### config.mk
export PLATFORM = ihp-sg13g2
export DESIGN_NAME = instr_fetch
export DESIGN_NICKNAME = d
export VERILOG_FILES = /design/src/rtl/instr_fetch.sv
export SDC_FILE = /design/constraint.sdc
export NUM_CORES = 1
export LEC_CHECK = 0
export BUFFER_PORTS_ARGS = -buffer_cell sg13g2_buf_2
export CAP_MARGIN = 10
export CORE_ASPECT_RATIO = 1.25
export CORE_MARGIN = 18
export CORE_UTILIZATION = 40
export DETAILED_ROUTE_END_ITERATION = 7
export HOLD_SLACK_MARGIN = 0.15
export SETUP_SLACK_MARGIN = 0.15
export SLEW_MARGIN = 15
export SYNTH_ARGS = -nofsm -noshare
export SYNTH_HDL_FRONTEND = slang
export SYNTH_SLANG_ARGS = --single-unit
### constraint.sdc
create_clock -name clk -period 1.4 [get_ports clk]
set_input_delay 0.07 -clock clk [delete_from_list [all_inputs] [get_ports clk]]
set_output_delay 0.07 -clock clk [all_outputs]
set_load 0.005 [all_outputs]
### src/rtl/instr_fetch.sv
// Instruction fetch stage: owns the PC, keeps one imem read in flight and
// buffers returned words in a 2-entry prefetch queue for decode.
module instr_fetch #(
  parameter logic [15:0] RESET_PC  = 16'h0000,
  parameter logic [15:0] NOP_INSTR = 16'h0000
) (
  input  logic        clk,
  input  logic        rst_n,
  output logic        imem_re,
  output logic [15:0] imem_addr,
  input  logic        imem_rdy,
  input  logic [15:0] imem_data,
  output logic [15:0] instr,
  output logic [15:0] instr_pc,
  output logic        instr_vld,
  input  logic        stall,
  input  logic        br_taken,
  input  logic [15:0] br_tgt,
  input  logic        hlt
);

  localparam int unsigned W = 16;

  typedef enum logic [1:0] {S_IDLE, S_WAIT, S_DROP, S_HALT} state_t;

  state_t         state_q, state_d;
  logic [W-1:0]   pc_q, pc_d;
  logic [W-1:0]   req_pc_q, req_pc_d;
  logic [W-1:0]   q_data_q [2];
  logic [W-1:0]   q_data_d [2];
  logic [W-1:0]   q_pc_q   [2];
  logic [W-1:0]   q_pc_d   [2];
  logic [1:0]     cnt_q, cnt_d, cnt_pop;
  logic           pop, push, issue;
  logic           re_d, vld_d;
  logic [W-1:0]   addr_d, instr_d, instr_pc_d;

  // Next-state, queue update and request issue; entry 0 is the queue head.
  always_comb begin
    state_d   = state_q;
    pc_d      = pc_q;
    req_pc_d  = req_pc_q;
    q_data_d  = q_data_q;
    q_pc_d    = q_pc_q;
    cnt_d     = cnt_q;
    cnt_pop   = cnt_q;
    pop       = 1'b0;
    push      = 1'b0;
    issue     = 1'b0;
    re_d      = 1'b0;
    addr_d    = imem_addr;

    if (state_q != S_HALT) begin
      if (hlt) begin
        state_d = S_HALT;
      end else if (br_taken) begin
        cnt_d = 2'd0;
        pc_d  = br_tgt;
        if (state_q != S_IDLE) begin
          state_d = imem_rdy ? S_IDLE : S_DROP;
        end
      end else begin
        pop     = (cnt_q != 2'd0) && !stall;
        push    = (state_q == S_WAIT) && imem_rdy;
        cnt_pop = cnt_q - 2'(pop);
        if (pop) begin
          q_data_d[0] = q_data_q[1];
          q_pc_d[0]   = q_pc_q[1];
        end
        if (push) begin
          q_data_d[cnt_pop[0]] = imem_data;
          q_pc_d[cnt_pop[0]]   = req_pc_q;
        end
        cnt_d = cnt_pop + 2'(push);
        if (state_q != S_IDLE && imem_rdy) begin
          state_d = S_IDLE;
        end
        // A dropped response returns to IDLE without issuing in the same cycle.
        issue = ((state_q == S_IDLE) || push) && (cnt_d < 2'd2);
        if (issue) begin
          re_d     = 1'b1;
          addr_d   = pc_q;
          req_pc_d = pc_q;
          pc_d     = pc_q + W'(1);
          state_d  = S_WAIT;
        end
      end
    end

    vld_d      = (cnt_d != 2'd0) && (state_d != S_HALT);
    instr_d    = vld_d ? q_data_d[0] : NOP_INSTR;
    instr_pc_d = vld_d ? q_pc_d[0]   : '0;
  end

  // State, queue storage and registered outputs.
  always_ff @(posedge clk) begin
    if (!rst_n) begin
      state_q   <= S_IDLE;
      pc_q      <= RESET_PC;
      req_pc_q  <= '0;
      q_data_q  <= '{default: '0};
      q_pc_q    <= '{default: '0};
      cnt_q     <= 2'd0;
      imem_re   <= 1'b0;
      imem_addr <= '0;
      instr     <= NOP_INSTR;
      instr_pc  <= '0;
      instr_vld <= 1'b0;
    end else begin
      state_q   <= state_d;
      pc_q      <= pc_d;
      req_pc_q  <= req_pc_d;
      q_data_q  <= q_data_d;
      q_pc_q    <= q_pc_d;
      cnt_q     <= cnt_d;
      imem_re   <= re_d;
      imem_addr <= addr_d;
      instr     <= instr_d;
      instr_pc  <= instr_pc_d;
      instr_vld <= vld_d;
    end
  end

endmodule

==> flow_summary.json, run 1 <==
{
  "routed_wl_mm": 23.31,
  "wl_metal2_mm": 13.06,
  "tritoncts_num_sinks": 134,
  "fmax_ghz": 0.8128,
  "p_total_mw": 10.60,
  "reg2reg_depth": 8,
  "path_max_fanout": 7,
  "area_delta_synth_final_pct": 33.90,
  "fin_skew_ps": 5.334,
  "avgViaCountPerCell": 5.302,
  "drv_fanout": 1,
  "drive_above_1_share_pct": 20.83,
  "grt_setup_unrepaired": "yes",
  "synth_seq_cells": 134,
  "slowest_stage": "a221oi_1",
  "vias": 5906,
  "yosysUniqueCellTypes": 30,
  "outcome": "complete, but fails checks",
  "tap_cells": 0,
  "finalNetCount": 1148,
  "hold_viol": 0,
  "n_antenna_cell": 0,
  "fin_crit_ps": 1230,
  "port_buffers": 87,
  "fp.dieArea_mm2": 0.04552,
  "syn_inst": 749,
  "power_frac_comb_pct": 4.6,
  "crit_chain": "buf_2 -> nand2_2 -> a22oi_1 -> a221oi_1 -> buf_8 -> buf_16 -> o21ai_1 -> a221oi_1",
  "setup_violations": 0,
  "grtUsageTotal_pct": 6.969,
  "critPathBufInv": 3,
  "drt_iter0_markers": 250,
  "grt_overflow": 0,
  "slew_violations": 0,
  "cts.htree.levels": 5,
  "powerDensity_mw_per_mm2": 630.5,
  "path_clk_slew_ps": 20,
  "antenna_found_initial": 0,
  "hp-class": "input pin to register",
  "p_leak_nw": 993.1,
  "cts_buffer_depth": 3,
  "crit_end": "pc_q[14]$_SDFFE_PN0P_",
  "routedWlPerCell_um": 20.93,
  "synth_ff_type": "dfrbpq_1",
  "rr_endpoint": "pc_q[14]$_SDFFE_PN0P_",
  "antenna_left": 0,
  "grt_max_degree": 17,
  "numCtsBuffers": 49,
  "synth_seq_area_share_pct": 52.28,
  "finalCritPeriodShare_pct": 87.88,
  "syn_area_mm2": 0.01256,
  "dp_hpwl_mm": 17.64,
  "p_sw_mw": 1.702,
  "required_ps": 1610,
  "slowest_delay_ps": 220,
  "avgSynthCellArea_um2": 16.76,
  "seqPwrFrac_pct": 50.0,
  "finalWorstSetupSlack_ps": 169.6,
  "worstSetupPathType": "register to register",
  "root_buffer": "buf_8",
  "cts_tree": "built",
  "cpMostUsedCell": "a221oi_1",
  "clk_latency_ps": 360,
  "grt_pass1_wl_mm": 37.63,
  "end_kind": "register",
  "startpoint_type": "register",
  "max_slew_margin_pct": 91.70,
  "drv_cap": 0,
  "cellInternalPower_mw": 8.898,
  "gp_congestion": 0.4901,
  "core_area_mm2": 0.03104,
  "ir_drop_mv": 7.068,
  "tightest_slew_ps": 208.2,
  "path_depth": 8,
  "fp-row-count": 52,
  "grt_pass1_vias": 6129,
  "hold_ws_ps": 166.1,
  "r2r-start": "state_q[1]$_SDFF_PN0_",
  "preCtsSetupSlack_ps": 14.20,
  "rrSetupSlack_ps": 170,
  "violations": "max-fanout violations",
  "die_y_um": 234.1,
  "start_util_pct": 40.45,
  "dr_wl_metal3_mm": 9.682,
  "pwr-share-clk_pct": 45.3,
  "firstDrtPassIters": 4,
  "io_pins": 88,
  "drc": 0,
  "synth_warnings": 1,
  "finish.instance_area_mm2": 0.01681,
  "cpLargestDelayFamily": "compound AO/OA/AOI/OAI gates",
  "tns_ps": 0,
  "wl_metal4_um": 563,
  "worstPathArrival_ps": 1450,
  "netSwitchingFraction_pct": 16.06,
  "die_w_um": 194.5,
  "placed_area_mm2": 0.01431,
  "crit_path_start": "state_q[1]$_SDFF_PN0_"
}
## logic make-up after synthesis
logic type | share of synthesized area, %
DFF | 52.28
buffers and inverters | 9.119
other | 0.05780
and+or+nand+nor | 26.95
xor gates and xnor gates | 0.1156
muxes | 0.2890
AOI/OAI and AO/OA | 11.18
## how the worst min path moves through the flow
stage                        from                        end  slack (ps)  cells after the start
floorplan            imem_data[0]   q_data_q[0]$_SDFFE_PN0P_         180                      2
global placement    imem_data[14]  q_data_q[14]$_SDFFE_PN0P_         250                      3
detailed placement  imem_data[10]  q_data_q[10]$_SDFFE_PN0P_         250                      3
CTS                      br_taken      pc_q[15]$_SDFFE_PN0P_         160                      6
global route             br_taken       pc_q[6]$_SDFFE_PN0P_         190                      5
finish                   br_taken      pc_q[15]$_SDFFE_PN0P_         170                      6
## cell usage after synthesis, types with 23 or more instances
library cell | n | area [µm²]
nor3_1 | 72 | 653.2
nor3_2 | 31 | 506.2
and3_1 | 35 | 444.5
nor2_1 | 42 | 304.8
dfrbpq_1 | 134 | 6564
nand2b_1 | 42 | 381.0
a21oi_1 | 75 | 680.4
nand3_1 | 23 | 208.7
o21ai_1 | 46 | 417.3
buf_2 | 29 | 263.1
nand2_1 | 66 | 479.0
inv_1 | 48 | 261.3
## state kept, by name, indices dropped and copies added (netlist names)
name	cells
req_pc_q	16
instr	16
imem_re	1
cnt_q	2
instr_vld	1
q_pc_q	32
pc_q	16
state_q	2
instr_pc	16
q_data_q	32
## layer usage
layer,GRT usage [%],share of wire [%]
Metal5,0,0.039
Metal2,18.15,56
Metal4,0.03931,2.4
Metal3,10.62,42
## area by class of cell
class / count / area (µm²)
fillers: 1732 / 14230
flip-flops and latches: 134 / 6572
multi-input cells: 498 / 4883
repair buffers: 245 / 2587
clock buffers: 49 / 1504
tie cells: 134 / 972.5
inverters: 48 / 261.3
clock inverters: 6 / 32.66
## timing repair
action / 4_1_cts / 5_1_grt
setup endpoints to repair: 90 / 114
setup buffers: 5 / 11
hold buffers: 37 / 0
pin swaps: 4 / 14
endpoints found under the hold margin: 82 / 0
resized for setup: 16 / 36
## metrics by stage
stage / std cells / utilization (%)
2_1_floorplan: 882 / -
3_3_place_gp: 1004 / 46.07
3_5_place_dp: 1006 / 46.11
4_1_cts: 1103 / 53.39
5_1_grt: 1114 / 54.16
6_report: 1114 / 54.16
## power groups by stage
stage,clock network [mW],registers [mW],logic [mW]
after floorplan,0,5.33,0.301
after global placement,0,5.34,0.383
after detailed placement,0,5.34,0.388
after CTS,4.86,5.31,0.464
after global routing,5.07,5.31,0.546
final,4.80,5.30,0.492
## cells in the final DEF, fill, tap and decap left out, types with 3 or more instances in the layout
cell           netlist  layout
or2_1                6       6
nor2_1              42      42
a22oi_1              8       8
buf_2               29     116
a221oi_1             7       7
buf_8               11      41
buf_4                6      13
dfrbpq_2             0       4
nand3b_1             5       5
a21oi_1             75      74
nand4_1              7       7
nor2b_1              6       5
and3_1              35      35
tiehi                1     134
nand3_1             23      23
dlygate4sd3_1        0      37
nand2_1             66      64
nor3_2              31      33
buf_16               3      17
o21ai_1             46      46
dfrbpq_1           134     130
inv_1               48      54
a21oi_2              2       3
nand2b_1            42      42
and2_1               9       9
buf_1               19      70
nor3_1              72      70
a21o_1               7       7
## tightest hold or removal path, stage by stage
cell and delay [ps]:
buf_2 80, nand2_1 40, a221oi_1 100, buf_8 100, o21ai_1 40, a221oi_1 60
Power figures use the tool's default switching activity.
==> run 2: changes to the inputs <==
--- a/config.mk
+++ b/config.mk
@@ -12,6 +12,7 @@
 export CORE_UTILIZATION = 40
 export DETAILED_ROUTE_END_ITERATION = 7
 export HOLD_SLACK_MARGIN = 0.15
+export PLACE_DENSITY = 0.67
 export SETUP_SLACK_MARGIN = 0.15
 export SLEW_MARGIN = 15
 export SYNTH_ARGS = -nofsm -noshare
==> run 2 against run 1 <==
Net effect:
- critical path type unchanged
- routed wire length up 0.85%
- sequential power hardly changed
- utilization is 0.64 points higher
- the flow still finishes with violations (max-fanout violations)
- highest routed layer is now Metal4
==> flow_summary.json, run 2 (synthesized netlist as in run 1, its figures left out) <==
{
  "fill_cells": 1695,
  "dp_hpwl_mm": 17.54,
  "vias": 5997,
  "grt_pass1_vias": 6004,
  "tightest_slew_ps": 198.6,
  "reg2reg_depth": 8,
  "avgViaCountPerCell": 5.354,
  "required_ps": 1640,
  "final_common_cell": "tiehi",
  "fp-row-count": 52,
  "cts_buffer_depth": 3,
  "grt_pass1_wl_mm": 36.83,
  "worstPathArrival_ps": 1470,
  "area_delta_synth_final_pct": 35.49,
  "holdPathStages": 6,
  "finalWorstSetupSlack_ps": 169.5,
  "n_antenna_cell": 0,
  "drt_iter0_markers": 237,
  "clk_latency_ps": 360,
  "grt_overflow": 0,
  "antenna_found_initial": 0,
  "routedWlPerCell_um": 20.99,
  "hp-class": "input pin to register",
  "end_kind": "register",
  "final_cell_mix": "tiehi, dfrbpq_1, buf_2, buf_1, a21oi_1",
  "finalNetCount": 1154,
  "die_w_um": 194.5,
  "routed_wl_mm": 23.51,
  "tritoncts_num_sinks": 134,
  "start_util_pct": 40.45,
  "hold_ws_ps": 192.9,
  "p_leak_nw": 990.7,
  "drv_fanout": 1,
  "rrSetupSlack_ps": 170,
  "cts.htree.levels": 5,
  "fmax_ghz": 0.8127,
  "core_area_mm2": 0.03104,
  "die_y_um": 234.1,
  "tap_cells": 0,
  "gp_congestion": 0.5006,
  "antenna_left": 0,
  "tns_ps": 0,
  "startpoint_type": "register",
  "path_clk_slew_ps": 30,
  "hold_viol": 0,
  "finalNonFillerCells": 1120,
  "port_buffers": 87,
  "grt_setup_unrepaired": "yes",
  "fin_crit_ps": 1230,
  "firstDrtPassIters": 4,
  "drc": 0,
  "powerDensity_mw_per_mm2": 621.0,
  "path_max_fanout": 8,
  "grtUsageTotal_pct": 6.835,
  "root_buffer": "buf_8",
  "worstSetupPathType": "register to register",
  "max_slew_margin_pct": 92.08,
  "io_pins": 88,
  "slew_violations": 0,
  "numCtsBuffers": 49,
  "cts_tree": "built",
  "drv_cap": 0,
  "drive_above_1_share_pct": 20.80,
  "top_regs": "q_data_q (32), q_pc_q (32)",
  "fin_skew_ps": 5.583,
  "violations": "max-fanout violations",
  "ir_drop_mv": 18.73,
  "fp.dieArea_mm2": 0.04552,
  "outcome": "complete, but fails checks",
  "finalCritPeriodShare_pct": 87.89,
  "grt_max_degree": 17,
  "dp_cells": 1011,
  "setup_violations": 0,
  "preCtsSetupSlack_ps": 26.96
}
-- run 2: cell count changes in the layout (fill, tap and decap cells not counted), moves of 2 or more --
cell,delta
buf_4,-2
buf_2,-10
nor3_1,-4
nor3_2,+4
buf_1,+8
buf_8,+10
-- run 2: cell type report --
class | instances | area, µm² | share of cell area, %
tie | 134 | 972.5 | 5.717
sequential | 134 | 6572 | 38.63
inverter | 48 | 261.3 | 1.536
multi-input combinational | 498 | 4908 | 28.85
timing repair buffer | 251 | 2762 | 16.23
clock buffer | 49 | 1504 | 8.842
clock inverter | 6 | 32.66 | 0.1920
-- run 2: critical path, stage by stage (launching register included) --
cell and delay [ps]:
dfrbpq_2 190, nand3b_1 130, buf_1 100, or2_1 120, a21o_2 170, buf_4 110
buf_8 100, nor3_2 120, nor3_1 60
-- run 2: layer usage --
metal	global-route usage, %	routed length [µm]
Metal3	10.23	9713
Metal4	0.02948	387
Metal2	18.05	13410
Metal5	0	0
-- run 2: what timing repair did --
action	CTS	global route
endpoints found under the hold margin	83	0
pin swaps	4	13
setup endpoints to repair	55	97
gates cloned	0	0
hold buffers	37	0
setup buffers	3	14
gates resized for setup	19	35
-- run 2: worst paths after layout --
check	end	start
setup / recovery	q_pc_q[27]$_SDFF_PN0_	state_q[1]$_SDFF_PN0_
hold / removal	state_q[0]$_SDFF_PN0_	stall
setup reg to reg	q_pc_q[27]$_SDFF_PN0_	state_q[1]$_SDFF_PN0_
hold reg to reg	q_pc_q[6]$_SDFFE_PN0P_	q_pc_q[6]$_SDFFE_PN0P_
-- run 2: power by group --
| part | total (mW) | switching (mW) | internal, mW |
|---|---|---|---|
| Clock | 4.77 | 1.38 | 3.39 |
| Sequential | 5.31 | 0.0334 | 5.27 |
| Combinational | 0.487 | 0.262 | 0.225 |
| Total | 10.6 | 1.67 | 8.89 |
-- run 2: through the flow --
| stage | utilization (%) | total power, mW | area, µm² |
|---|---|---|---|
| after floorplan | - | 5.631 | 13520 |
| after global placement | 46.51 | 5.728 | 14440 |
| after detailed placement | 46.53 | 5.732 | 14440 |
| after CTS | 53.76 | 10.61 | 16690 |
| after global routing | 54.80 | 10.87 | 17010 |
| final | 54.80 | 10.56 | 17010 |
==> run 3: changes to the inputs <==
--- a/config.mk
+++ b/config.mk
@@ -5,6 +5,7 @@
 export SDC_FILE = /design/constraint.sdc
 export NUM_CORES = 1
 export LEC_CHECK = 0
+export ABC_AREA = 1
 export BUFFER_PORTS_ARGS = -buffer_cell sg13g2_buf_2
 export CAP_MARGIN = 10
 export CORE_ASPECT_RATIO = 1.25
@@ -12,7 +13,7 @@
 export CORE_UTILIZATION = 40
 export DETAILED_ROUTE_END_ITERATION = 7
 export HOLD_SLACK_MARGIN = 0.15
-export PLACE_DENSITY = 0.67
+export PLACE_DENSITY = 0.68
 export SETUP_SLACK_MARGIN = 0.15
 export SLEW_MARGIN = 15
 export SYNTH_ARGS = -nofsm -noshare
==> run 3 against run 2 <==
Net effect:
- the flow finishes with violations (max-fanout violations, negative setup slack)
- fmax fell by 17%
- highest routed layer unchanged
- non-clock buffer count up 14
- combinational power rose by 28%
- critical endpoint is now pc_q[3]$_SDFFE_PN0P_
- register-to-register slack worse by 240 ps
- utilization increased by 7.4 points
==> flow_summary.json, run 3 <==
{
  "outcome": "complete, but fails checks",
  "violations": "max-fanout violations, negative setup slack",
  "setup_violations": 91,
  "grt_pass1_wl_mm": 33.62,
  "seqPwrFrac_pct": 49.8,
  "tightest_slew_ps": 213.0,
  "hold_viol": 0,
  "grtUsageTotal_pct": 7.212,
  "finalWorstSetupSlack_ps": -74.40,
  "drive_above_1_share_pct": 23.03,
  "hold_ws_ps": 182.5,
  "grt_max_degree": 17,
  "numCtsBuffers": 49,
  "wl_metal4_um": 400,
  "grt_pass1_vias": 5490,
  "p_sw_mw": 1.753,
  "drv_fanout": 1,
  "die_y_um": 221.2,
  "yosys.cell_count.top_type": "dfrbpq_1",
  "slew_violations": 0,
  "dp_hpwl_mm": 14.99,
  "dr_wl_metal3_mm": 8.890,
  "drt_iter0_markers": 247,
  "cts.htree.levels": 5,
  "cellInternalPower_mw": 9.004,
  "drc": 0,
  "port_buffers": 87,
  "routedWlPerCell_um": 20.51,
  "synth_area_leaders": "dfrbpq_1, o21ai_1, a21oi_1",
  "slowest_stage": "dfrbpq_1",
  "yosys-top-cells-count": "dfrbpq_1, nor2_1, o21ai_1, a21oi_1, inv_1",
  "vias": 5408,
  "synth.area.mux_share_pct": 0,
  "cpLargestDelayFamily": "buffers and inverters",
  "crit_chain": "inv_2 -> buf_1 -> o21ai_1 -> nand2_2 -> xnor2_1 -> nand3_1 -> buf_2 -> a21oi_2 -> buf_8 -> buf_8 -> buf_8 -> a21o_1 -> a21oi_1",
  "worstPathArrival_ps": 1710,
  "gp_congestion": 0.5037,
  "root_buffer": "buf_8",
  "routed_wl_mm": 22.09,
  "placed_area_mm2": 0.01326,
  "io_pins": 88,
  "powerDensity_mw_per_mm2": 644.3,
  "grt_overflow": 0,
  "fmax_ghz": 0.6782,
  "pwr-share-clk_pct": 44.4,
  "finalNonFillerCells": 1077,
  "synth_comb_area_leader": "compound AO/OA/AOI/OAI gates",
  "cpMostUsedCell": "buf_8",
  "grt_setup_unrepaired": "yes",
  "area_delta_synth_final_pct": 52.19,
  "yosysTopAreaCell": "dfrbpq_1",
  "tap_cells": 0,
  "fin_crit_ps": 1474,
  "synth_seq_cells": 134,
  "finalCritPeriodShare_pct": 105.3,
  "final_util_pct": 62.25,
  "dp_cells": 939,
  "antenna_left": 0,
  "end_kind": "register",
  "fill_cells": 1338,
  "wl_metal2_mm": 12.80,
  "startpoint_type": "register",
  "start_util_pct": 40.90,
  "synth_xor_area_share_pct": 0.3969,
  "slowest_delay_ps": 170,
  "critPathBufInv": 6,
  "firstDrtPassIters": 4,
  "synth_compound_area_share_pct": 17.66,
  "path_clk_slew_ps": 30,
  "drv_cap": 0,
  "required_ps": 1640,
  "clk_latency_ps": 370,
  "ir_drop_mv": 13.95,
  "synth_seq_area_share_pct": 59.83,
  "synth_top_area_share_pct": 59.83,
  "final_cell_mix": "tiehi, dfrbpq_1, o21ai_1, buf_2, nor2_1",
  "avgSynthCellArea_um2": 16.40,
  "synth_warnings": 1,
  "die_w_um": 184.1,
  "cts_tree": "built",
  "top_regs": "q_data_q (32), q_pc_q (32)",
  "core_area_mm2": 0.02682,
  "n_antenna_cell": 0,
  "fp.dieArea_mm2": 0.04072,
  "fin_skew_ps": 5.977,
  "synth_ff_type": "dfrbpq_1",
  "finalNetCount": 1111,
  "tritoncts_num_sinks": 134,
  "max_slew_margin_pct": 91.50,
  "cts_buffer_depth": 3,
  "netSwitchingFraction_pct": 16.30,
  "syn_inst": 669,
  "worstSetupPathType": "register to register",
  "final_common_cell": "tiehi",
  "finish.instance_area_mm2": 0.01670,
  "p_leak_nw": 771.9,
  "avgViaCountPerCell": 5.021,
  "antenna_found_initial": 0,
  "power_frac_comb_pct": 5.8,
  "fp-row-count": 48,
  "path_max_fanout": 6,
  "hp-class": "input pin to register",
  "synthSimpleGateAreaFrac_pct": 15.35,
  "syn_area_mm2": 0.01097,
  "yosysUniqueCellTypes": 27,
  "p_total_mw": 10.76
}
==> run 3: logic make-up (layout without fill, tap and decap cells) <==
logic type             count (synthesis)  count (layout)
AO/OA/AOI/OAI                        211             211
other                                  1             134
XOR/XNOR                               3               3
flip-flops                           134             134
AND/OR/NAND/NOR                      208             208
buffers and inverters                112             387
==> run 3: per-stage QoR <==
step | setup slack (ps) | setup TNS [ps]
after floorplan | 26.66 | 0
after global placement | -29.74 | -39.14
after detailed placement | -55.74 | -574.6
after CTS | 10.94 | 0
after global routing | -177.2 | -15510
final | -74.40 | -1963
==> run 3: path summary, 6_finish.rpt <==
path                                                from                  endpoint  slack (ps)  cells after the start
worst min-delay path                            br_taken      pc_q[2]$_SDFFE_PN0P_         180                      6
worst max-delay path                 cnt_q[0]$_SDFF_PN0_      pc_q[3]$_SDFFE_PN0P_         -70                     13
worst min register to register  q_data_q[5]$_SDFFE_PN0P_  q_data_q[5]$_SDFFE_PN0P_         290                      2
worst max register to register       cnt_q[0]$_SDFF_PN0_      pc_q[3]$_SDFFE_PN0P_         -70                     13
==> run 3: layout make-up <==
class | instances | area [µm²] | area share, %
Sequential cell | 134 | 6570 | 39.35
Multi-Input combinational cell | 422 | 3785 | 22.67
Timing Repair Buffer | 265 | 3456 | 20.70
Clock buffer | 49 | 1504 | 9.008
Tie cell | 134 | 972.5 | 5.824
Inverter | 67 | 377.4 | 2.260
Clock inverter | 6 | 32.66 | 0.1956
==> run 3: layer usage <==
layer / share of wire (%) / up-vias / GRT usage [%]
Metal2: 58 / 2330 / 18.82
Metal1: - / 2991 / -
Metal4: 1.8 / 0 / 0
Metal3: 40 / 87 / 10.91
Metal5: 0 / - / 0
==> run 3: worst reg2reg max path, stage delays in order (launching register included) <==
cell      delay [ps]
dfrbpq_1         170
inv_2             40
buf_1             70
o21ai_1          140
nand2_2           80
xnor2_1          130
nand3_1          130
buf_2            110
a21oi_2           90
buf_8            110
buf_8             70
buf_8             60
a21o_1            90
a21oi_1           40
==> run 3: power groups by stage <==
stage | Clock, mW | Sequential [mW] | Combinational (mW)
after floorplan | 0 | 5.38 | 0.300
after global placement | 0 | 5.40 | 0.455
final | 4.78 | 5.36 | 0.622
after CTS | 4.83 | 5.36 | 0.584
after detailed placement | 0 | 5.40 | 0.458
after global routing | 5.02 | 5.36 | 0.686
==> run 3: timing repair <==
item | in CTS | in global routing
endpoints found under the hold margin | 76 | 0
endpoints found under the setup margin | 98 | 129
pin swaps | 34 | 22
gates resized for setup | 71 | 51
setup buffers | 25 | 18
hold buffers | 40 | 0
